Note: the PDK is modified. The flow below ran on ASAP7 with modified .lib files, in which the cells' delays, pin capacitances and power were randomly rescaled. The results are therefore not those of the original ASAP7. The other PDK files (.lef, .gds, wire RC) are unchanged.

## src/rtl/universal_register_pkg.sv

```systemverilog
// Shared definitions for the universal register: mode type and mode encodings.
// Nothing here depends on the register width.
package universal_register_pkg;

  typedef logic [2:0] mode_t;

  localparam mode_t MODE_HOLD = 3'd0;
  localparam mode_t MODE_LOAD = 3'd1;
  localparam mode_t MODE_SHL  = 3'd2;
  localparam mode_t MODE_SHR  = 3'd3;
  localparam mode_t MODE_ROTL = 3'd4;
  localparam mode_t MODE_ROTR = 3'd5;
  localparam mode_t MODE_INC  = 3'd6;
  localparam mode_t MODE_DEC  = 3'd7;

endpackage

```

## src/rtl/ureg_cell.sv

```systemverilog
// One bit slice of the universal register: mode mux feeding an async-clear flop.
// Neighbour and adder bits are routed in by the top, so the slice is width-agnostic.
module ureg_cell
  import universal_register_pkg::*;
(
  input  logic  clk,
  input  logic  clr,
  input  logic  en,
  input  mode_t mode,
  input  logic  d,
  input  logic  left_in,
  input  logic  right_in,
  input  logic  sum_in,
  output logic  q
);

  logic next_s;

  // Select this bit's next value from the current command
  always_comb begin
    next_s = q;
    if (en) begin
      case (mode)
        MODE_HOLD: next_s = q;
        MODE_LOAD: next_s = d;
        MODE_SHL:  next_s = left_in;
        MODE_SHR:  next_s = right_in;
        MODE_ROTL: next_s = left_in;
        MODE_ROTR: next_s = right_in;
        MODE_INC:  next_s = sum_in;
        MODE_DEC:  next_s = sum_in;
        default:   next_s = q;
      endcase
    end else begin
      next_s = q;
    end
  end

  // Storage flop, cleared asynchronously
  always_ff @(posedge clk or posedge clr) begin
    if (clr) begin
      q <= 1'b0;
    end else begin
      q <= next_s;
    end
  end

endmodule

```

## src/rtl/universal_register.sv

```systemverilog
// Parametrised universal register: hold/load/shift/rotate/inc/dec with wrap flag.
// Built from WIDTH ureg_cell slices plus a shared inc/dec adder.
module universal_register
  import universal_register_pkg::*;
#(
  parameter int WIDTH = 8
) (
  input  logic             clk,
  input  logic             clr,
  input  logic             en,
  input  mode_t            mode,
  input  logic [WIDTH-1:0] D,
  input  logic             sil,
  input  logic             sir,
  output logic [WIDTH-1:0] Q,
  output logic             so_l,
  output logic             so_r,
  output logic             co,
  output logic             zero
);

  localparam logic [WIDTH-1:0] ONE_W  = {{(WIDTH-1){1'b0}}, 1'b1};
  localparam logic [WIDTH-1:0] ZERO_W = {WIDTH{1'b0}};
  localparam logic [WIDTH-1:0] ONES_W = {WIDTH{1'b1}};

  logic [WIDTH-1:0] sum_s;
  logic [WIDTH-1:0] left_s;
  logic [WIDTH-1:0] right_s;
  logic             wrap_s;

  // Shared adder plus end-of-chain injection for shifts versus rotates
  always_comb begin
    sum_s   = Q + ONE_W;
    left_s  = {Q[WIDTH-2:0], sil};
    right_s = {sir, Q[WIDTH-1:1]};
    wrap_s  = 1'b0;
    if (mode == MODE_DEC) begin
      sum_s  = Q - ONE_W;
      wrap_s = (Q == ZERO_W);
    end else if (mode == MODE_INC) begin
      wrap_s = (Q == ONES_W);
    end else begin
      wrap_s = 1'b0;
    end
    if (mode == MODE_ROTL) begin
      left_s[0] = Q[WIDTH-1];
    end else begin
      left_s[0] = sil;
    end
    if (mode == MODE_ROTR) begin
      right_s[WIDTH-1] = Q[0];
    end else begin
      right_s[WIDTH-1] = sir;
    end
  end

  for (genvar i = 0; i < WIDTH; i++) begin : g_cell
    ureg_cell u_cell (
      .clk      (clk),
      .clr      (clr),
      .en       (en),
      .mode     (mode),
      .d        (D[i]),
      .left_in  (left_s[i]),
      .right_in (right_s[i]),
      .sum_in   (sum_s[i]),
      .q        (Q[i])
    );
  end

  // Wrap flag: set only by a wrapping inc/dec, cleared by any other enabled edge
  always_ff @(posedge clk or posedge clr) begin
    if (clr) begin
      co <= 1'b0;
    end else if (en) begin
      co <= wrap_s;
    end else begin
      co <= co;
    end
  end

  assign so_l = Q[WIDTH-1];
  assign so_r = Q[0];
  assign zero = (Q == ZERO_W);

endmodule

```

## config.mk

```make
export PLATFORM = asap7
export DESIGN_NAME = universal_register
export DESIGN_NICKNAME = d
export VERILOG_FILES = /design/src/rtl/universal_register_pkg.sv /design/src/rtl/ureg_cell.sv /design/src/rtl/universal_register.sv
export SDC_FILE = /design/constraint.sdc
export NUM_CORES = 1
export LEC_CHECK = 0
export BC_NLDM_LIB_FILES = /design/modified/asap7sc7p5t_AO_RVT_FF_nldm_211120.lib /design/modified/asap7sc7p5t_INVBUF_RVT_FF_nldm_220122.lib /design/modified/asap7sc7p5t_OA_RVT_FF_nldm_211120.lib /design/modified/asap7sc7p5t_SIMPLE_RVT_FF_nldm_211120.lib /design/modified/asap7sc7p5t_SEQ_RVT_FF_nldm_220123.lib
export BUFFER_PORTS_ARGS = -buffer_cell BUFx4_ASAP7_75t_R
export CAP_MARGIN = 15
export CORE_ASPECT_RATIO = 1.5
export CORE_MARGIN = 1
export CORE_UTILIZATION = 40
export CORNER = BC
export DETAILED_ROUTE_END_ITERATION = 8
export PLACE_DENSITY = 0.61
export SLEW_MARGIN = 40
export SYNTH_ARGS = -nofsm -noshare
export SYNTH_HDL_FRONTEND = slang
export SYNTH_SLANG_ARGS = --single-unit
```

## constraint.sdc

```tcl
# times in ps, capacitances in fF
create_clock -name clk -period 230 [get_ports clk]
set_input_delay 0 -clock clk [delete_from_list [all_inputs] [get_ports clk]]
set_output_delay 0 -clock clk [all_outputs]
set_load 1 [all_outputs]
```

## asap7_excerpts/config.mk

```make
# From asap7/config.mk (excerpt)
# A value set with ?= is a default, which the design's own settings replace.
export DONT_USE_CELLS          = *x1p*_ASAP7* *xp*_ASAP7*
export DONT_USE_CELLS          += SDF* ICG*
export MIN_ROUTING_LAYER       ?= M2
export MIN_CLK_ROUTING_LAYER   ?= M4
export MAX_ROUTING_LAYER       ?= M7
```

## asap7_excerpts/tech.lef

```lef
# From asap7/lef/asap7_tech_1x_201209.lef (excerpt)
LAYER M2
  TYPE ROUTING ;
  DIRECTION HORIZONTAL ;
  WIDTH 0.018 ;
  PITCH 0.045 0.036 ;
END M2
LAYER M3
  TYPE ROUTING ;
  DIRECTION VERTICAL ;
  PITCH 0.036 ;
  WIDTH 0.018 ;
END M3
LAYER M4
  TYPE ROUTING ;
  DIRECTION HORIZONTAL ;
  PITCH 0.048 ;
  WIDTH 0.024 ;
END M4
LAYER M5
  TYPE ROUTING ;
  DIRECTION VERTICAL ;
  PITCH 0.048 ;
  WIDTH 0.024 ;
END M5
LAYER M6
  TYPE ROUTING ;
  DIRECTION HORIZONTAL ;
  PITCH 0.064 ;
  WIDTH 0.032 ;
END M6
LAYER M7
  TYPE ROUTING ;
  DIRECTION VERTICAL ;
  PITCH 0.064 ;
  WIDTH 0.032 ;
  TYPE ROUTING ;
  DIRECTION VERTICAL ;
END M7
# From asap7/lef/asap7sc7p5t_28_R_1x_220121a.lef (excerpt)
SITE asap7sc7p5t
  CLASS CORE ;
  SIZE 0.054 BY 0.270 ;
END asap7sc7p5t
```

## asap7_excerpts/setRC.tcl

```tcl
# From asap7/setRC.tcl (excerpt)
# Resistance in kohm and capacitance in fF, per um of wire. Final timing uses extracted values instead.
set_layer_rc -layer M2 -resistance 4.62311E-02 -capacitance 1.84542E-01
set_layer_rc -layer M3 -resistance 3.63251E-02 -capacitance 1.53955E-01
set_layer_rc -layer M4 -resistance 2.03083E-02 -capacitance 1.89434E-01
set_layer_rc -layer M5 -resistance 1.93005E-02 -capacitance 1.71593E-01
set_layer_rc -layer M6 -resistance 1.18619E-02 -capacitance 1.76146E-01
set_layer_rc -layer M7 -resistance 1.25311E-02 -capacitance 1.47030E-01
set_wire_rc -signal -resistance 3.23151E-02 -capacitance 1.73323E-01
set_wire_rc -clock -resistance 5.13971E-02 -capacitance 1.44549E-01
```

## asap7_excerpts/modified/cells.lib

```liberty
/* Modified .lib (not the original ASAP7 values) */
/* Excerpt of the modified library that the flow read. It holds, for a selection of cell families,
   the type with the most total area after synthesis (run 1). Some cells of the worst setup path
   after layout (run 1) are included. Some of that path's arcs have their delay table, with only the
   index points near the path's slews and loads. Where several tables fit an arc's edges, the
   slowest sets its delay; tables that set no delay on this path are left out. The other tables are
   samples, cut to their first index points. All files have the units and conditions of the first.
   Everything else is left out. */
/* /design/modified/asap7sc7p5t_AO_RVT_FF_nldm_211120.lib (modified) */
library (asap7sc7p5t_AO_RVT_FF_nldm_211120) {
  delay_model : table_lookup;
  capacitive_load_unit (1,ff);
  leakage_power_unit : "1pW";
  time_unit : "1ps";
  voltage_unit : "1V";
  nom_voltage : 0.77;
  lu_table_template (delay_template_7x7_x1) {
    variable_1 : input_net_transition;
    variable_2 : total_output_net_capacitance;
  }
  cell (AO21x1_ASAP7_75t_R) {
    area : 0.08748;
    leakage_power () {
      value : 65.6121;
    }
    pin (Y) {
      direction : output;
      function : "(A1 * A2) + (B)";
    }
    pin (A1) {
      direction : input;
      capacitance : 0.620008;
    }
    pin (A2) {
      direction : input;
      capacitance : 0.634173;
    }
    pin (B) {
      direction : input;
      capacitance : 0.634463;
    }
  }
  cell (AOI21x1_ASAP7_75t_R) {
    area : 0.11664;
    pin (Y) {
      direction : output;
      function : "(!A1 * !B) + (!A2 * !B)";
      timing () {
        related_pin : "B";
        timing_sense : negative_unate;
        timing_type : combinational;
        when : "(A1 * !A2)";
        cell_rise (delay_template_7x7_x1) {
          index_1 ("10, 20");
          index_2 ("0.36, 0.72");
          values ( \
            "8.53303, 9.58727", \
            "10.7239, 12.131" \
          );
        }
      }
    }
    pin (A1) {
      direction : input;
      capacitance : 1.23979;
    }
    pin (A2) {
      direction : input;
      capacitance : 1.08977;
    }
    pin (B) {
      direction : input;
      capacitance : 1.24162;
    }
  }
}
/* /design/modified/asap7sc7p5t_INVBUF_RVT_FF_nldm_220122.lib (modified) */
library (asap7sc7p5t_INVBUF_RVT_FF_nldm_211120) {
  lu_table_template (delay_template_7x7_x1) {
    variable_1 : input_net_transition;
    variable_2 : total_output_net_capacitance;
  }
  cell (BUFx2_ASAP7_75t_R) {
    area : 0.0729;
    leakage_power () {
      value : 106.114;
    }
    pin (Y) {
      direction : output;
      function : "A";
      timing () {
        related_pin : "A";
        timing_sense : positive_unate;
        timing_type : combinational;
        cell_rise (delay_template_7x7_x1) {
          index_1 ("5, 10");
          index_2 ("1.44, 2.88");
          values ( \
            "17.7095, 20.9012", \
            "19.8375, 23.021" \
          );
        }
      }
    }
    pin (A) {
      direction : input;
      capacitance : 0.600124;
    }
  }
  cell (INVx1_ASAP7_75t_R) {
    area : 0.04374;
    leakage_power () {
      value : 30.9854;
    }
    pin (Y) {
      direction : output;
      function : "!A";
      timing () {
        related_pin : "A";
        timing_sense : negative_unate;
        timing_type : combinational;
        cell_rise (delay_template_7x7_x1) {
          index_1 ("5, 10, 20");
          index_2 ("0.72, 1.44, 2.88");
          values ( \
            "5.97175, 8.24243, 12.6888", \
            "7.67116, 10.176, 14.6023", \
            "10.0762, 13.4033, 18.6462" \
          );
        }
      }
    }
    pin (A) {
      direction : input;
      capacitance : 0.526461;
    }
  }
}
/* /design/modified/asap7sc7p5t_OA_RVT_FF_nldm_211120.lib (modified) */
library (asap7sc7p5t_OA_RVT_FF_nldm_211120) {
  lu_table_template (delay_template_7x7_x1) {
    variable_1 : input_net_transition;
    variable_2 : total_output_net_capacitance;
  }
  cell (OA211x2_ASAP7_75t_R) {
    area : 0.11664;
    pin (Y) {
      direction : output;
      function : "(A1 * B * C) + (A2 * B * C)";
      timing () {
        related_pin : "A2";
        timing_sense : positive_unate;
        timing_type : combinational;
        cell_fall (delay_template_7x7_x1) {
          index_1 ("5, 10");
          index_2 ("1.44, 2.88");
          values ( \
            "28.9405, 32.5768", \
            "30.6248, 34.2467" \
          );
        }
      }
    }
    pin (A1) {
      direction : input;
      capacitance : 0.465403;
    }
    pin (A2) {
      direction : input;
      capacitance : 0.49056;
    }
    pin (B) {
      direction : input;
      capacitance : 0.375835;
    }
    pin (C) {
      direction : input;
      capacitance : 0.384644;
    }
  }
  cell (OA21x2_ASAP7_75t_R) {
    area : 0.10206;
    leakage_power () {
      value : 118.393;
    }
    pin (Y) {
      direction : output;
      function : "(A1 * B) + (A2 * B)";
      timing () {
        related_pin : "A1";
        timing_sense : positive_unate;
        timing_type : combinational;
        cell_fall (delay_template_7x7_x1) {
          index_1 ("10, 20, 40");
          index_2 ("1.44, 2.88, 5.76");
          values ( \
            "23.4723, 26.6969, 32.0536", \
            "26.3311, 29.5457, 34.8633", \
            "30.8502, 34.1692, 39.6546" \
          );
        }
      }
    }
    pin (A1) {
      direction : input;
      capacitance : 0.531787;
    }
    pin (A2) {
      direction : input;
      capacitance : 0.557701;
    }
    pin (B) {
      direction : input;
      capacitance : 0.547236;
    }
  }
}
/* /design/modified/asap7sc7p5t_SIMPLE_RVT_FF_nldm_211120.lib (modified) */
library (asap7sc7p5t_SIMPLE_RVT_FF_nldm_250407) {
  lu_table_template (delay_template_7x7) {
    variable_1 : input_net_transition;
    variable_2 : total_output_net_capacitance;
  }
  power_lut_template (power_template_7x7) {
    variable_1 : input_transition_time;
    variable_2 : total_output_net_capacitance;
  }
  cell (AND2x2_ASAP7_75t_R) {
    area : 0.08748;
    pin (Y) {
      direction : output;
      function : "(A * B)";
      timing () {
        related_pin : "A";
        timing_sense : positive_unate;
        timing_type : combinational;
        cell_fall (delay_template_7x7) {
          index_1 ("40, 80");
          index_2 ("1.44, 2.88");
          values ( \
            "36.3683, 39.786", \
            "47.183, 50.8859" \
          );
        }
      }
    }
    pin (A) {
      direction : input;
      capacitance : 0.41849;
    }
    pin (B) {
      direction : input;
      capacitance : 0.426988;
    }
  }
  cell (AND3x1_ASAP7_75t_R) {
    area : 0.08748;
    cell_leakage_power : 44.4928;
    leakage_power () {
      value : 44.4928;
    }
    pin (Y) {
      direction : output;
      function : "(A * B * C)";
      internal_power () {
        related_pin : "C";
        rise_power (power_template_7x7) {
          index_1 ("5, 10");
          index_2 ("0.72, 1.44, 2.88");
          values ( \
            "0.409201, 0.420314, 0.433723", \
            "0.397135, 0.408128, 0.421579" \
          );
        }
      }
    }
    pin (A) {
      direction : input;
      capacitance : 0.483458;
    }
    pin (B) {
      direction : input;
      capacitance : 0.453211;
    }
    pin (C) {
      direction : input;
      capacitance : 0.477609;
    }
  }
  cell (AND5x2_ASAP7_75t_R) {
    area : 0.2916;
    pin (Y) {
      direction : output;
      function : "(A * B * C * D * E)";
      timing () {
        related_pin : "D";
        timing_sense : positive_unate;
        timing_type : combinational;
        cell_fall (delay_template_7x7) {
          index_1 ("10, 20, 40");
          index_2 ("5.76, 11.52");
          values ( \
            "39.5576, 49.9714", \
            "44.4467, 54.8771", \
            "53.5611, 63.9852" \
          );
        }
      }
    }
    pin (A) {
      direction : input;
      capacitance : 0.804106;
    }
    pin (B) {
      direction : input;
      capacitance : 0.768564;
    }
    pin (C) {
      direction : input;
      capacitance : 0.792089;
    }
    pin (D) {
      direction : input;
      capacitance : 0.767447;
    }
    pin (E) {
      direction : input;
      capacitance : 0.758774;
    }
  }
  cell (FAx1_ASAP7_75t_R) {
    area : 0.20412;
    cell_leakage_power : 98.8924;
    leakage_power () {
      value : 98.8924;
    }
    pin (CON) {
      direction : output;
      function : "(!A * !B) + (!A * !CI) + (!B * !CI)";
      timing () {
        related_pin : "A";
        timing_sense : negative_unate;
        timing_type : combinational;
        cell_rise (delay_template_7x7) {
          index_1 ("5, 10, 20");
          index_2 ("0.72, 1.44");
          values ( \
            "12.6415, 16.0434", \
            "13.8604, 17.2737", \
            "16.09, 19.5032" \
          );
        }
      }
    }
    pin (SN) {
      direction : output;
      function : "(A * B * !CI) + (A * !B * CI) + (!A * B * CI) + (!A * !B * !CI)";
    }
    pin (A) {
      direction : input;
      capacitance : 1.45073;
    }
    pin (B) {
      direction : input;
      capacitance : 1.59181;
    }
    pin (CI) {
      direction : input;
      capacitance : 1.17242;
    }
  }
  cell (NAND2x1_ASAP7_75t_R) {
    area : 0.08748;
    cell_leakage_power : 75.9437;
    leakage_power () {
      value : 75.9437;
    }
    pin (Y) {
      direction : output;
      function : "(!A) + (!B)";
      timing () {
        related_pin : "A";
        timing_sense : negative_unate;
        timing_type : combinational;
        cell_rise (delay_template_7x7) {
          index_1 ("5, 10, 20");
          index_2 ("0.72, 1.44, 2.88");
          values ( \
            "7.91004, 9.95234, 13.9223", \
            "9.58186, 11.6364, 15.6333", \
            "12.5402, 14.9847, 19.1393" \
          );
        }
      }
    }
    pin (A) {
      direction : input;
      capacitance : 0.981872;
    }
    pin (B) {
      direction : input;
      capacitance : 0.9833;
    }
  }
  cell (NOR2x1_ASAP7_75t_R) {
    area : 0.08748;
    cell_leakage_power : 50.9189;
    leakage_power () {
      value : 50.9189;
    }
    pin (Y) {
      direction : output;
      function : "(!A * !B)";
      timing () {
        related_pin : "A";
        timing_sense : negative_unate;
        timing_type : combinational;
        cell_rise (delay_template_7x7) {
          index_1 ("5, 10");
          index_2 ("0.72, 1.44");
          values ( \
            "7.89409, 10.0919", \
            "9.31204, 11.58" \
          );
        }
      }
    }
    pin (A) {
      direction : input;
      capacitance : 0.838869;
    }
    pin (B) {
      direction : input;
      capacitance : 0.850226;
    }
  }
  cell (OR3x1_ASAP7_75t_R) {
    area : 0.08748;
    cell_leakage_power : 87.368;
    leakage_power () {
      value : 87.368;
    }
    pin (Y) {
      direction : output;
      function : "(A) + (B) + (C)";
      timing () {
        related_pin : "A";
        timing_sense : positive_unate;
        timing_type : combinational;
        cell_rise (delay_template_7x7) {
          index_1 ("5, 10, 20");
          index_2 ("0.72, 1.44");
          values ( \
            "8.78727, 10.6182", \
            "10.0251, 11.8584", \
            "11.716, 13.5756" \
          );
        }
      }
      internal_power () {
        related_pin : "C";
        rise_power (power_template_7x7) {
          index_1 ("5, 10");
          index_2 ("0.72, 1.44");
          values ( \
            "0.337157, 0.34819", \
            "0.328764, 0.337537" \
          );
        }
      }
    }
    pin (A) {
      direction : input;
      capacitance : 0.529493;
    }
    pin (B) {
      direction : input;
      capacitance : 0.496681;
    }
    pin (C) {
      direction : input;
      capacitance : 0.523477;
    }
  }
  cell (TIEHIx1_ASAP7_75t_R) {
    area : 0.04374;
    cell_leakage_power : 0.959979;
    leakage_power () {
      value : 0.959979;
    }
    pin (H) {
      direction : output;
      function : "1";
    }
  }
  cell (XNOR2x2_ASAP7_75t_R) {
    area : 0.16038;
    cell_leakage_power : 92.619;
    leakage_power () {
      value : 92.619;
    }
    pin (Y) {
      direction : output;
      function : "(A * B) + (!A * !B)";
      timing () {
        related_pin : "A";
        timing_sense : non_unate;
        timing_type : combinational;
        cell_rise (delay_template_7x7) {
          index_1 ("5, 10, 20");
          index_2 ("1.44, 2.88, 5.76");
          values ( \
            "17.4177, 19.3223, 22.7417", \
            "18.3882, 20.2973, 23.7134", \
            "20.0868, 21.9936, 25.4184" \
          );
        }
      }
    }
    pin (A) {
      direction : input;
      capacitance : 1.07142;
    }
    pin (B) {
      direction : input;
      capacitance : 1.0042;
    }
  }
}
/* /design/modified/asap7sc7p5t_SEQ_RVT_FF_nldm_220123.lib (modified) */
library (asap7sc7p5t_SEQ_RVT_FF_nldm_220123) {
  lu_table_template (delay_template_7x7) {
    variable_1 : input_net_transition;
    variable_2 : total_output_net_capacitance;
  }
  power_lut_template (passive_power_template_7x1) {
    variable_1 : input_transition_time;
  }
  cell (DFFASRHQNx1_ASAP7_75t_R) {
    area : 0.37908;
    leakage_power () {
      value : 131.563;
    }
    pin (QN) {
      direction : output;
      function : "IQN";
      timing () {
        related_pin : "CLK";
        timing_sense : non_unate;
        timing_type : rising_edge;
        cell_fall (delay_template_7x7) {
          index_1 ("5, 10, 20, 40");
          index_2 ("1.44, 2.88, 5.76");
          values ( \
            "48.5288, 56.1079, 67.6679", \
            "50.3735, 57.9534, 69.5099", \
            "53.7287, 61.3189, 72.876", \
            "58.7048, 66.284, 77.8505" \
          );
        }
      }
    }
    pin (CLK) {
      direction : input;
      capacitance : 0.422648;
      internal_power () {
        when : "(!D * !RESETN * !SETN * !QN)";
        rise_power (passive_power_template_7x1) {
          index_1 ("5, 10, 20");
          values ( \
            "0.35457, 0.34944, 0.34447" \
          );
        }
      }
    }
    pin (D) {
      direction : input;
      capacitance : 0.52368;
    }
    pin (RESETN) {
      direction : input;
      capacitance : 0.674444;
    }
    pin (SETN) {
      direction : input;
      capacitance : 0.978146;
    }
    ff (IQN,IQNN) {
      clear : "!SETN";
      clocked_on : "CLK";
      next_state : "!D";
      preset : "!RESETN";
    }
  }
}
```

# results with the modified .lib
# Word level (Yosys, flattened, before mapping)
# Index checks and enable logic that the tools add are counted.
dict set report op_classes {
  n_reduce_logical 6
  n_eq_ne 8
  mux 13
  bitwise_logic 1
  add_sub_neg 2
}
# operator n
set op_table {}
lappend op_table {{case mux 1 bit (4 select lines)} 8}
lappend op_table {{equality test 3 bit, second input constant} 4}
lappend op_table {{adder 8 x 1 -> 8 bit, second input constant} 1}
lappend op_table {{equality test 8 bit, second input constant} 1}
lappend op_table {{zero test 8 bit} 1}
lappend op_table {{2-to-1 mux 8 bit} 1}
lappend op_table {{subtractor 8 x 1 -> 8 bit, second input constant} 1}
lappend op_table {{equality test 3 x 2 -> 1 bit, second input constant} 2}
lappend op_table {{OR reduction 2 bit} 3}
lappend op_table {{2-to-1 mux 1 bit} 4}
lappend op_table {{equality test 3 x 1 -> 1 bit, second input constant} 1}
lappend op_table {{zero test 3 bit} 1}
lappend op_table {{AND reduction 2 bit} 1}
lappend op_table {{NOT 1 bit} 1}
dict set report totals {
  reg_bits 9
  out_inout_bits 12
  in_bits 16
  word_cells 39
}

# Depth between registers and ports, before layout
# Gate-level depths: netlist (run 1).
dict set report depth {
  word_depth 3
  depth_mapped 9
  depth_no_buf 8
}

# By module
# A second synthesis (run 1) with hierarchy kept.
dict set report unflattened {
  hier_cells 202
  area_unflattened_um2 21.112
}
# module instances area_per_inst_um2 cells_each
set modules_own_cells {}
lappend modules_own_cells {ureg_cell 8 1.735 17}
lappend modules_own_cells {universal_register 1 7.232 66}

# Least setup slack after synthesis (run 1)
# OpenSTA, ideal clock, no wires.
dict set report synth_path {
  path_kind {reg-to-reg}
  start {register g_cell[1].u_cell.q}
  end {register g_cell[1].u_cell.q}
  stages_incl_launch_ff 6
  arrival_time_ps 203.4
  synth_period_minus_slack_ps 222.0
  path_slack_ps 8.0
  cell_sequence {DFFASRHQNx1 > FAx1 > NAND2x1 > OA211x2 > OA211x2 > AOI21x1}
}
dict set report synth_between {
  elab_chain_cells 3
  elab_cells_between_ends 4
  classes_between {add/sub (2); mux (2)}
}
# item line
set synth_lines {}
lappend synth_lines {{start: declaration} ureg_cell.sv:14} ;# output logic q
lappend synth_lines {{start signal: assignment} ureg_cell.sv:44} ;# q <= next_s;
lappend synth_lines {{adder 8 x 1 -> 8 bit / subtractor 8 x 1 -> 8 bit (equally long branches)} {universal_register.sv:33, universal_register.sv:38}}
lappend synth_lines {{2-to-1 mux 8 bit (*)} universal_register.sv:37} ;# if (mode == MODE_DEC) begin
lappend synth_lines {{case mux 1 bit (4 select lines) (*)} ureg_cell.sv:23} ;# case (mode)
# Mark *: on every way between the ends. The rest lies on a longest branch, timed or not.
# A chain may end at the register's enable or synchronous reset.

# Worst setup path after layout (run 1)
dict set report layout_path {
  start {register g_cell[0].u_cell.q}
  end {register g_cell[7].u_cell.q}
}
dict set report layout_between {
  elab_chain_cells 3
  elab_cells_between_ends 5
  classes_between {add/sub (2); mux (3)}
}
# item line
set layout_lines {}
lappend layout_lines {{start: declaration} ureg_cell.sv:14}
lappend layout_lines {{start signal: assignment} ureg_cell.sv:44}
lappend layout_lines {{adder 8 x 1 -> 8 bit / subtractor 8 x 1 -> 8 bit (equally long branches)} {universal_register.sv:33, universal_register.sv:38}}
lappend layout_lines {{2-to-1 mux 8 bit} universal_register.sv:37}
lappend layout_lines {{case mux 1 bit (4 select lines) (*)} ureg_cell.sv:23}
lappend layout_lines {{end signal: assignment} ureg_cell.sv:44}
lappend layout_lines {{end: declaration} ureg_cell.sv:14}
# Marked as above.

# Use of the excerpt's cells after synthesis (run 1)
# cell n total_area_um2
set synth_cells_by_type {}
lappend synth_cells_by_type {DFFASRHQNx1 9 3.412}
lappend synth_cells_by_type {AND3x1 12 1.050}
lappend synth_cells_by_type {OR3x1 11 0.962}
lappend synth_cells_by_type {INVx1 21 0.919}
lappend synth_cells_by_type {BUFx2 12 0.875}
lappend synth_cells_by_type {OA21x2 8 0.816}
lappend synth_cells_by_type {AO21x1 9 0.787}
lappend synth_cells_by_type {AOI21x1 6 0.700}
lappend synth_cells_by_type {XNOR2x2 4 0.642}
lappend synth_cells_by_type {AND5x2 2 0.583}
lappend synth_cells_by_type {NAND2x1 6 0.525}
lappend synth_cells_by_type {OA211x2 4 0.467}
lappend synth_cells_by_type {NOR2x1 5 0.437}
lappend synth_cells_by_type {AND2x2 3 0.262}
lappend synth_cells_by_type {FAx1 1 0.204}
lappend synth_cells_by_type {TIEHIx1 1 0.044}
lappend synth_cells_by_type {{types not in the excerpt (19)} 34 4.214}
lappend synth_cells_by_type {total 148 16.898}

# Cell delays on the worst setup path of the routed design (run 1)
# Extracted parasitics: loads include the wires, and delays are computed at the effective capacitance, not at the whole load.
dict set report layout_path_start {
  path_kind {reg-to-reg}
  launch_clk_at_ps 40.7
}
# cell arc edge_in_out input_wire_delay_ps input_transition_ps load_cap_fF cell_delay_ps out_arrival_ps
set layout_path_arcs {}
lappend layout_path_arcs {DFFASRHQNx1 CLK->QN rise->fall 0.0 19.0 5.72 72.1 112.8}
lappend layout_path_arcs {AND2x2 A->Y fall->fall 0.5 49.8 2.30 41.0 154.3}
lappend layout_path_arcs {AND5x2 D->Y fall->fall 0.1 15.5 1.51 34.5 189.0}
lappend layout_path_arcs {OA21x2 A1->Y fall->fall 0.1 12.2 0.63 22.3 211.3}
lappend layout_path_arcs {OA211x2 A2->Y fall->fall 0.1 8.0 1.29 29.5 240.9}
lappend layout_path_arcs {AOI21x1 B->Y fall->rise 0.1 14.0 0.59 10.2 251.2}
dict set report layout_capture {
  arrival_time_ps 251.3
  required_ps 254.8
  path_slack_ps 3.5
}

# results with the modified .lib
==> results of run 1 <==
-- tightest hold or removal path: stages --
cell and delay [ps]:
BUFx2 14, BUFx4 29, INVx1 10, AOI21x1 8
-- routing by layer --
metal | up-vias | wire [um] | global-route usage (%)
M7 | - | 0 | 0
M3 | 86 | 228 | 16.7
M4 | 13 | 33 | 1.49
M2 | 797 | 130 | 13.6
M1 | 576 | - | -
M5 | 0 | 16 | 2.80
M6 | 0 | 0 | 0
-- flip-flops by register name, indices dropped and copies added (netlist names) --
name,count
co,1
g_cell.u_cell.q,8
-- cells in the mapped netlist --
cell type	count	area share, %
INVx2	1	0.35
OR4x1	4	2.4
OR2x4	1	0.69
AO21x1	9	4.7
AND2x2	3	1.6
OR2x2	2	1.0
AND5x2	2	3.5
FAx1	1	1.2
OAI21x1	5	3.5
AND3x1	12	6.2
NOR2x1	5	2.6
AND4x1	4	2.4
INVx1	21	5.4
AND4x2	1	0.69
AOI22x1	3	2.6
OR5x1	1	0.69
NOR3x1	1	0.95
OA211x2	4	2.8
TIEHIx1	1	0.26
AO22x1	1	0.78
OA22x2	1	0.86
AND5x1	1	0.69
OR3x1	11	5.7
INVx8	1	0.86
OA222x2	1	1.0
OA21x2	8	4.8
XNOR2x2	4	3.8
BUFx3	2	1.0
AOI21x1	6	4.1
BUFx2	12	5.2
OA31x2	1	1.3
AO31x2	1	1.4
DFFASRHQNx1	9	20
NAND2x1	6	3.1
BUFx6f	2	1.7
-- metrics by stage --
step           setup TNS [ps]  instances  area, sq um
2_1_floorplan               0        156         17.2
3_3_place_gp                0        233         21.1
3_5_place_dp                0        233         21.1
4_1_cts                     0        242         21.8
5_1_grt                -0.440        244         22.0
6_report                    0        244         22.0
-- logic make-up after synthesis --
group | Yosys count | share of synthesized area (%)
AND/OR/NAND/NOR | 54 | 32.2
AO/OA/AOI/OAI | 40 | 27.8
buffers and inverters | 39 | 14.6
flip-flops | 9 | 20.2
XOR/XNOR | 4 | 3.80
adder cells (fa/ha/maj) | 1 | 1.21
other | 1 | 0.259
-- what timing repair did --
| item | CTS | global route |
|---|---|---|
| resized for setup | 0 | 1 |
| setup endpoints to repair | 1 | 3 |
| hold endpoints to repair | 10 | 0 |
| hold buffers | 3 | 0 |
| setup buffers | 2 | 2 |
-- cell type report --
type,count,area (sq um),share of cell area (%)
multi-input cells,99,11.0,49.9
repair buffers,42,4.14,18.8
flip-flops and latches,9,3.41,15.5
well taps,58,1.69,7.68
inverters,23,1.12,5.10
tie cells,9,0.394,1.79
clock buffers,3,0.219,0.993
clock inverters,1,0.0437,0.199
-- power groups by stage --
stage	sequential, mW	combinational, mW	clock, mW
after global placement	0.0976	0.228	0
after global routing	0.0936	0.260	0.0520
final	0.0929	0.250	0.0498
after detailed placement	0.0982	0.229	0
after CTS	0.0934	0.244	0.0503
after floorplan	0.0910	0.177	0
-- final timing paths --
kind	start	to	slack, ps
max reg2reg	g_cell[0].u_cell.q$_DFFE_PP0P_	g_cell[7].u_cell.q$_DFFE_PP0P_	4
min	en	co$_DFFE_PP0P_	6
min reg2reg	co$_DFFE_PP0P_	co$_DFFE_PP0P_	45
max in group asynchronous	clr	g_cell[7].u_cell.q$_DFFE_PP0P_	205
max	g_cell[0].u_cell.q$_DFFE_PP0P_	g_cell[7].u_cell.q$_DFFE_PP0P_	4
min in group asynchronous	clr	g_cell[0].u_cell.q$_DFFE_PP0P_	11
==> impl_metrics.yaml, run 1 <==
yosys:
  synth-seq-cells: 9
  yosysSeqAreaShare_pct: 20.2
  netlist_area_sq_um: 16.9
  synth_cell_types: 35
  yosysWarnings: 1
  postSynthCellCount: 148
  syn_avg_cell_area_sq_um: 0.114
global_route:
  grt_max_degree: 21
  grt_overflow: 0
  grt_pass1_vias: 1443
  grt_usage_pct: 7.25
  grt_first_pass_wirelength_um: 653
critical_path:
  crit_slowest_cell: "DFFASRHQNx1"
  max_stage_delay_ps: 72
  startpoint_type: "flip-flop"
  path_buf_inv: 0
  r2r_cells: 5
  critPathKind: "reg -> reg"
  crit_required_ps: 255
  end_kind: "flip-flop"
  cp_top_family: "simple AND/OR/NAND/NOR gates"
  cp_cell_sequence: "AND2x2 -> AND5x2 -> OA21x2 -> OA211x2 -> AOI21x1"
  arrival_ps: 251
  path_depth: 5
  crit_fanout: 7
final_layout:
  areaGrowthSynthToFinish_pct: 30.3
  fin_nets: 204
  diodes: 0
  final_layout_size_suffix_gt1_share_pct: 41.4
  n_fill_cell: 255
  final_util_pct: 53.7
  final_common_cell: "BUFx4"
  final_cell_mix: "BUFx4, INVx1, OR3x1, AND3x1, BUFx3"
sta:
  final_hold_viol_count: 0
  tightest_slew_ps: 82.9
  period_needed_ps: 226
  finalSetupViolations: 0
  rsz0062_at_grt: "yes"
  fin_hold_ws_ps: 6.00
  relSlewSlack_pct: 74.1
  fmax_mhz: 4420
  finClkSkew_ps: 2.41
  final.period_utilization_pct: 98.5
  setup_ws_ps: 3.51
  slew_violations: 0
pwr:
  leakagePower_nw: 12.1
  ir_drop_uv: 5190
  power_frac_seq_pct: 23.6
  power_frac_comb_pct: 63.7
  switching_share_pct: 33.9
  p_sw_mw: 0.133
  p_total_mw: 0.393
  clkPwrFrac_pct: 12.7
  powerDensity_nw_per_um2: 17900
  internal_power_mw: 0.260
status:
  outcome: "finished, final reports clean"
placed_design:
  place.gp.congestion: 0.522
  hpwl_um: 329
  io_buffer_count: 27
  dp_slack_ps: 5.59
die:
  die-height_um: 9.96
  core_sq_um: 41.0
  num_rows: 29
  initial_core_util_pct: 41.2
  die_area_sq_um: 72.8
  ios: 28
  die_w_um: 7.31
routing:
  wl_per_cell_um: 1.67
  postRouteAntennaNets: 0
  remaining_drc_errors: 0
  via_per_inst: 6.03
  dr.first_iter.drc_count: 38
  drt_first_pass_iters: 2
  num_vias: 1472
  postRouteWirelength_um: 408
clock_tree:
  h-tree-depth: 1
  cts_root_buf: "BUFx2"
  path_clk_slew_ps: 19
  cts_buffers: 3
  clkSinkCount: 9
  insertion_delay_ps: 41
  cts.path.max_buffers: 2
  cts_tree: "done"
worst_hold_path:
  hp-class: "in -> reg"
  hold_depth: 4
job:
  max-cap-violations: 0
Note: power is estimated with default switching activity, not from simulation.
==> run 2, diff against run 1 <==
--- a/config.mk
+++ b/config.mk
@@ -9,10 +9,11 @@
 export BUFFER_PORTS_ARGS = -buffer_cell BUFx4_ASAP7_75t_R
 export CAP_MARGIN = 15
 export CORE_ASPECT_RATIO = 1.5
-export CORE_MARGIN = 1
+export CORE_MARGIN = 1.5
 export CORE_UTILIZATION = 40
 export CORNER = BC
 export DETAILED_ROUTE_END_ITERATION = 8
+export GPL_TIMING_DRIVEN = 1
 export PLACE_DENSITY = 0.61
 export SLEW_MARGIN = 40
 export SYNTH_ARGS = -nofsm -noshare
# results with the modified .lib
==> impl_metrics.yaml, run 2 (same netlist as run 1, synthesis figures left out) <==
routing:
  wl_per_cell_um: 1.76
  drt_first_pass_iters: 3
  postRouteWirelength_um: 434
  num_vias: 1516
  dr.first_iter.drc_count: 18
  remaining_drc_errors: 0
  postRouteAntennaNets: 0
  via_per_inst: 6.14
critical_path:
  crit_fanout: 5
  arrival_ps: 225
  path_buf_inv: 1
  r2r_slack_ps: 6
  max_stage_delay_ps: 65
  startpoint_type: "flip-flop"
  cp_top_family: "simple AND/OR/NAND/NOR gates"
  crit_required_ps: 230
  crit_slowest_cell: "DFFASRHQNx1"
  critPathKind: "reg -> out"
  cp_cell_sequence: "AND3x1 -> AND5x2 -> BUFx4"
  end_kind: "output port"
placed_design:
  hpwl_um: 341
  place.gp.congestion: 0.509
  io_buffer_count: 27
  place_area_sq_um: 21.2
  dp_slack_ps: 6.16
sta:
  finClkSkew_ps: 2.26
  final_hold_viol_count: 0
  tns_ps: 0
  relSlewSlack_pct: 73.3
  finalSetupViolations: 0
  tightest_slew_ps: 85.4
  setup_ws_ps: 4.93
  fmax_mhz: 4440
  period_needed_ps: 225
  slew_violations: 0
  fin_hold_ws_ps: 6.04
  final.period_utilization_pct: 97.9
final_layout:
  fin_nets: 207
  final_common_cell: "BUFx4"
  largest-register: "g_cell.u_cell.q"
  final_util_pct: 53.6
  top_regs: "g_cell.u_cell.q: 8 flops, co: 1 flops"
  final_layout_size_suffix_gt1_share_pct: 41.8
  areaGrowthSynthToFinish_pct: 31.4
  diodes: 0
  n_fill_cell: 234
  largest_reg_flops: 8
  design_area_sq_um: 22.2
  final_cell_mix: "BUFx4, INVx1, BUFx3"
clock_tree:
  clkSinkCount: 9
  cts.path.max_buffers: 2
  cts_tree: "done"
  cts_root_buf: "BUFx2"
  insertion_delay_ps: 42
  cts_buffers: 3
  path_clk_slew_ps: 19
  h-tree-depth: 1
global_route:
  grt_max_degree: 21
  grt_first_pass_wirelength_um: 693
  grt_pass1_vias: 1449
  grt_overflow: 0
  grt_usage_pct: 5.87
die:
  die_area_sq_um: 91.0
  num_rows: 29
  core_sq_um: 41.4
  die-height_um: 11.0
  ios: 28
  die_w_um: 8.31
  initial_core_util_pct: 40.8
status:
  outcome: "finished, final reports clean"
worst_hold_path:
  hp-class: "in -> reg"
pwr:
  leakagePower_nw: 12.3
  ir_drop_uv: 5910
  powerDensity_nw_per_um2: 18000
job:
  max-cap-violations: 0
==> run 2: cell types whose count changed in the layout (fill, tap and decap cells not counted) <==
cell,before,now
AND3x1,11,12
BUFx6f,2,1
BUFx3,10,14
AND3x2,1,0
==> run 2: path summary, 6_finish.rpt <==
check | cells past startpoint | to | startpoint
setup reg to reg | 5 | g_cell[7].u_cell.q$_DFFE_PP0P_ | g_cell[0].u_cell.q$_DFFE_PP0P_
hold / removal | 4 | co$_DFFE_PP0P_ | en
setup / recovery | 3 | zero | g_cell[4].u_cell.q$_DFFE_PP0P_
min in group asynchronous | 4 | g_cell[7].u_cell.q$_DFFE_PP0P_ | clr
max in group asynchronous | 4 | g_cell[4].u_cell.q$_DFFE_PP0P_ | clr
hold reg to reg | 1 | co$_DFFE_PP0P_ | co$_DFFE_PP0P_
==> run 2: power breakdown <==
part,switching (mW),internal [mW]
Clock,0.0228,0.0287
Sequential,0.0202,0.0734
Combinational,0.0939,0.160
==> run 2: tightest hold or removal path: stages <==
cell	delay [ps]
BUFx2	14
BUFx4	30
INVx1	11
AOI21x1	8
==> run 2: per-layer routing <==
layer | vias up | wire [um] | GRT usage (%)
M6 | 0 | 0 | 0
M1 | 582 | - | -
M7 | - | 0 | 0
M2 | 808 | 142 | 11.6
M4 | 17 | 42 | 1.50
M5 | 0 | 18 | 2.43
M3 | 109 | 232 | 12.7
==> run 2: per-stage QoR <==
| step | total power [mW] | std cells |
|---|---|---|
| CTS | 0.389 | 244 |
| detailed placement | 0.327 | 234 |
| floorplan | 0.268 | 156 |
| global route | 0.411 | 247 |
| finish | 0.399 | 247 |
| global placement | 0.326 | 234 |
==> run 2: cell type report <==
type | instances | area (sq um) | share of cell area (%)
Timing Repair Buffer | 45 | 4.34 | 19.6
Tap cell | 58 | 1.69 | 7.62
Clock inverter | 1 | 0.0437 | 0.197
Sequential cell | 9 | 3.41 | 15.4
Inverter | 23 | 1.12 | 5.06
Multi-Input combinational cell | 99 | 11.0 | 49.4
Clock buffer | 3 | 0.219 | 0.985
Tie cell | 9 | 0.394 | 1.77
==> run 2: timing repair <==
item	4_1_cts	5_1_grt
endpoints found under the setup margin	1	3
hold buffers	3	0
gates resized for setup	0	0
hold endpoints to repair	10	0
pin swaps	0	0
setup buffers	3	3
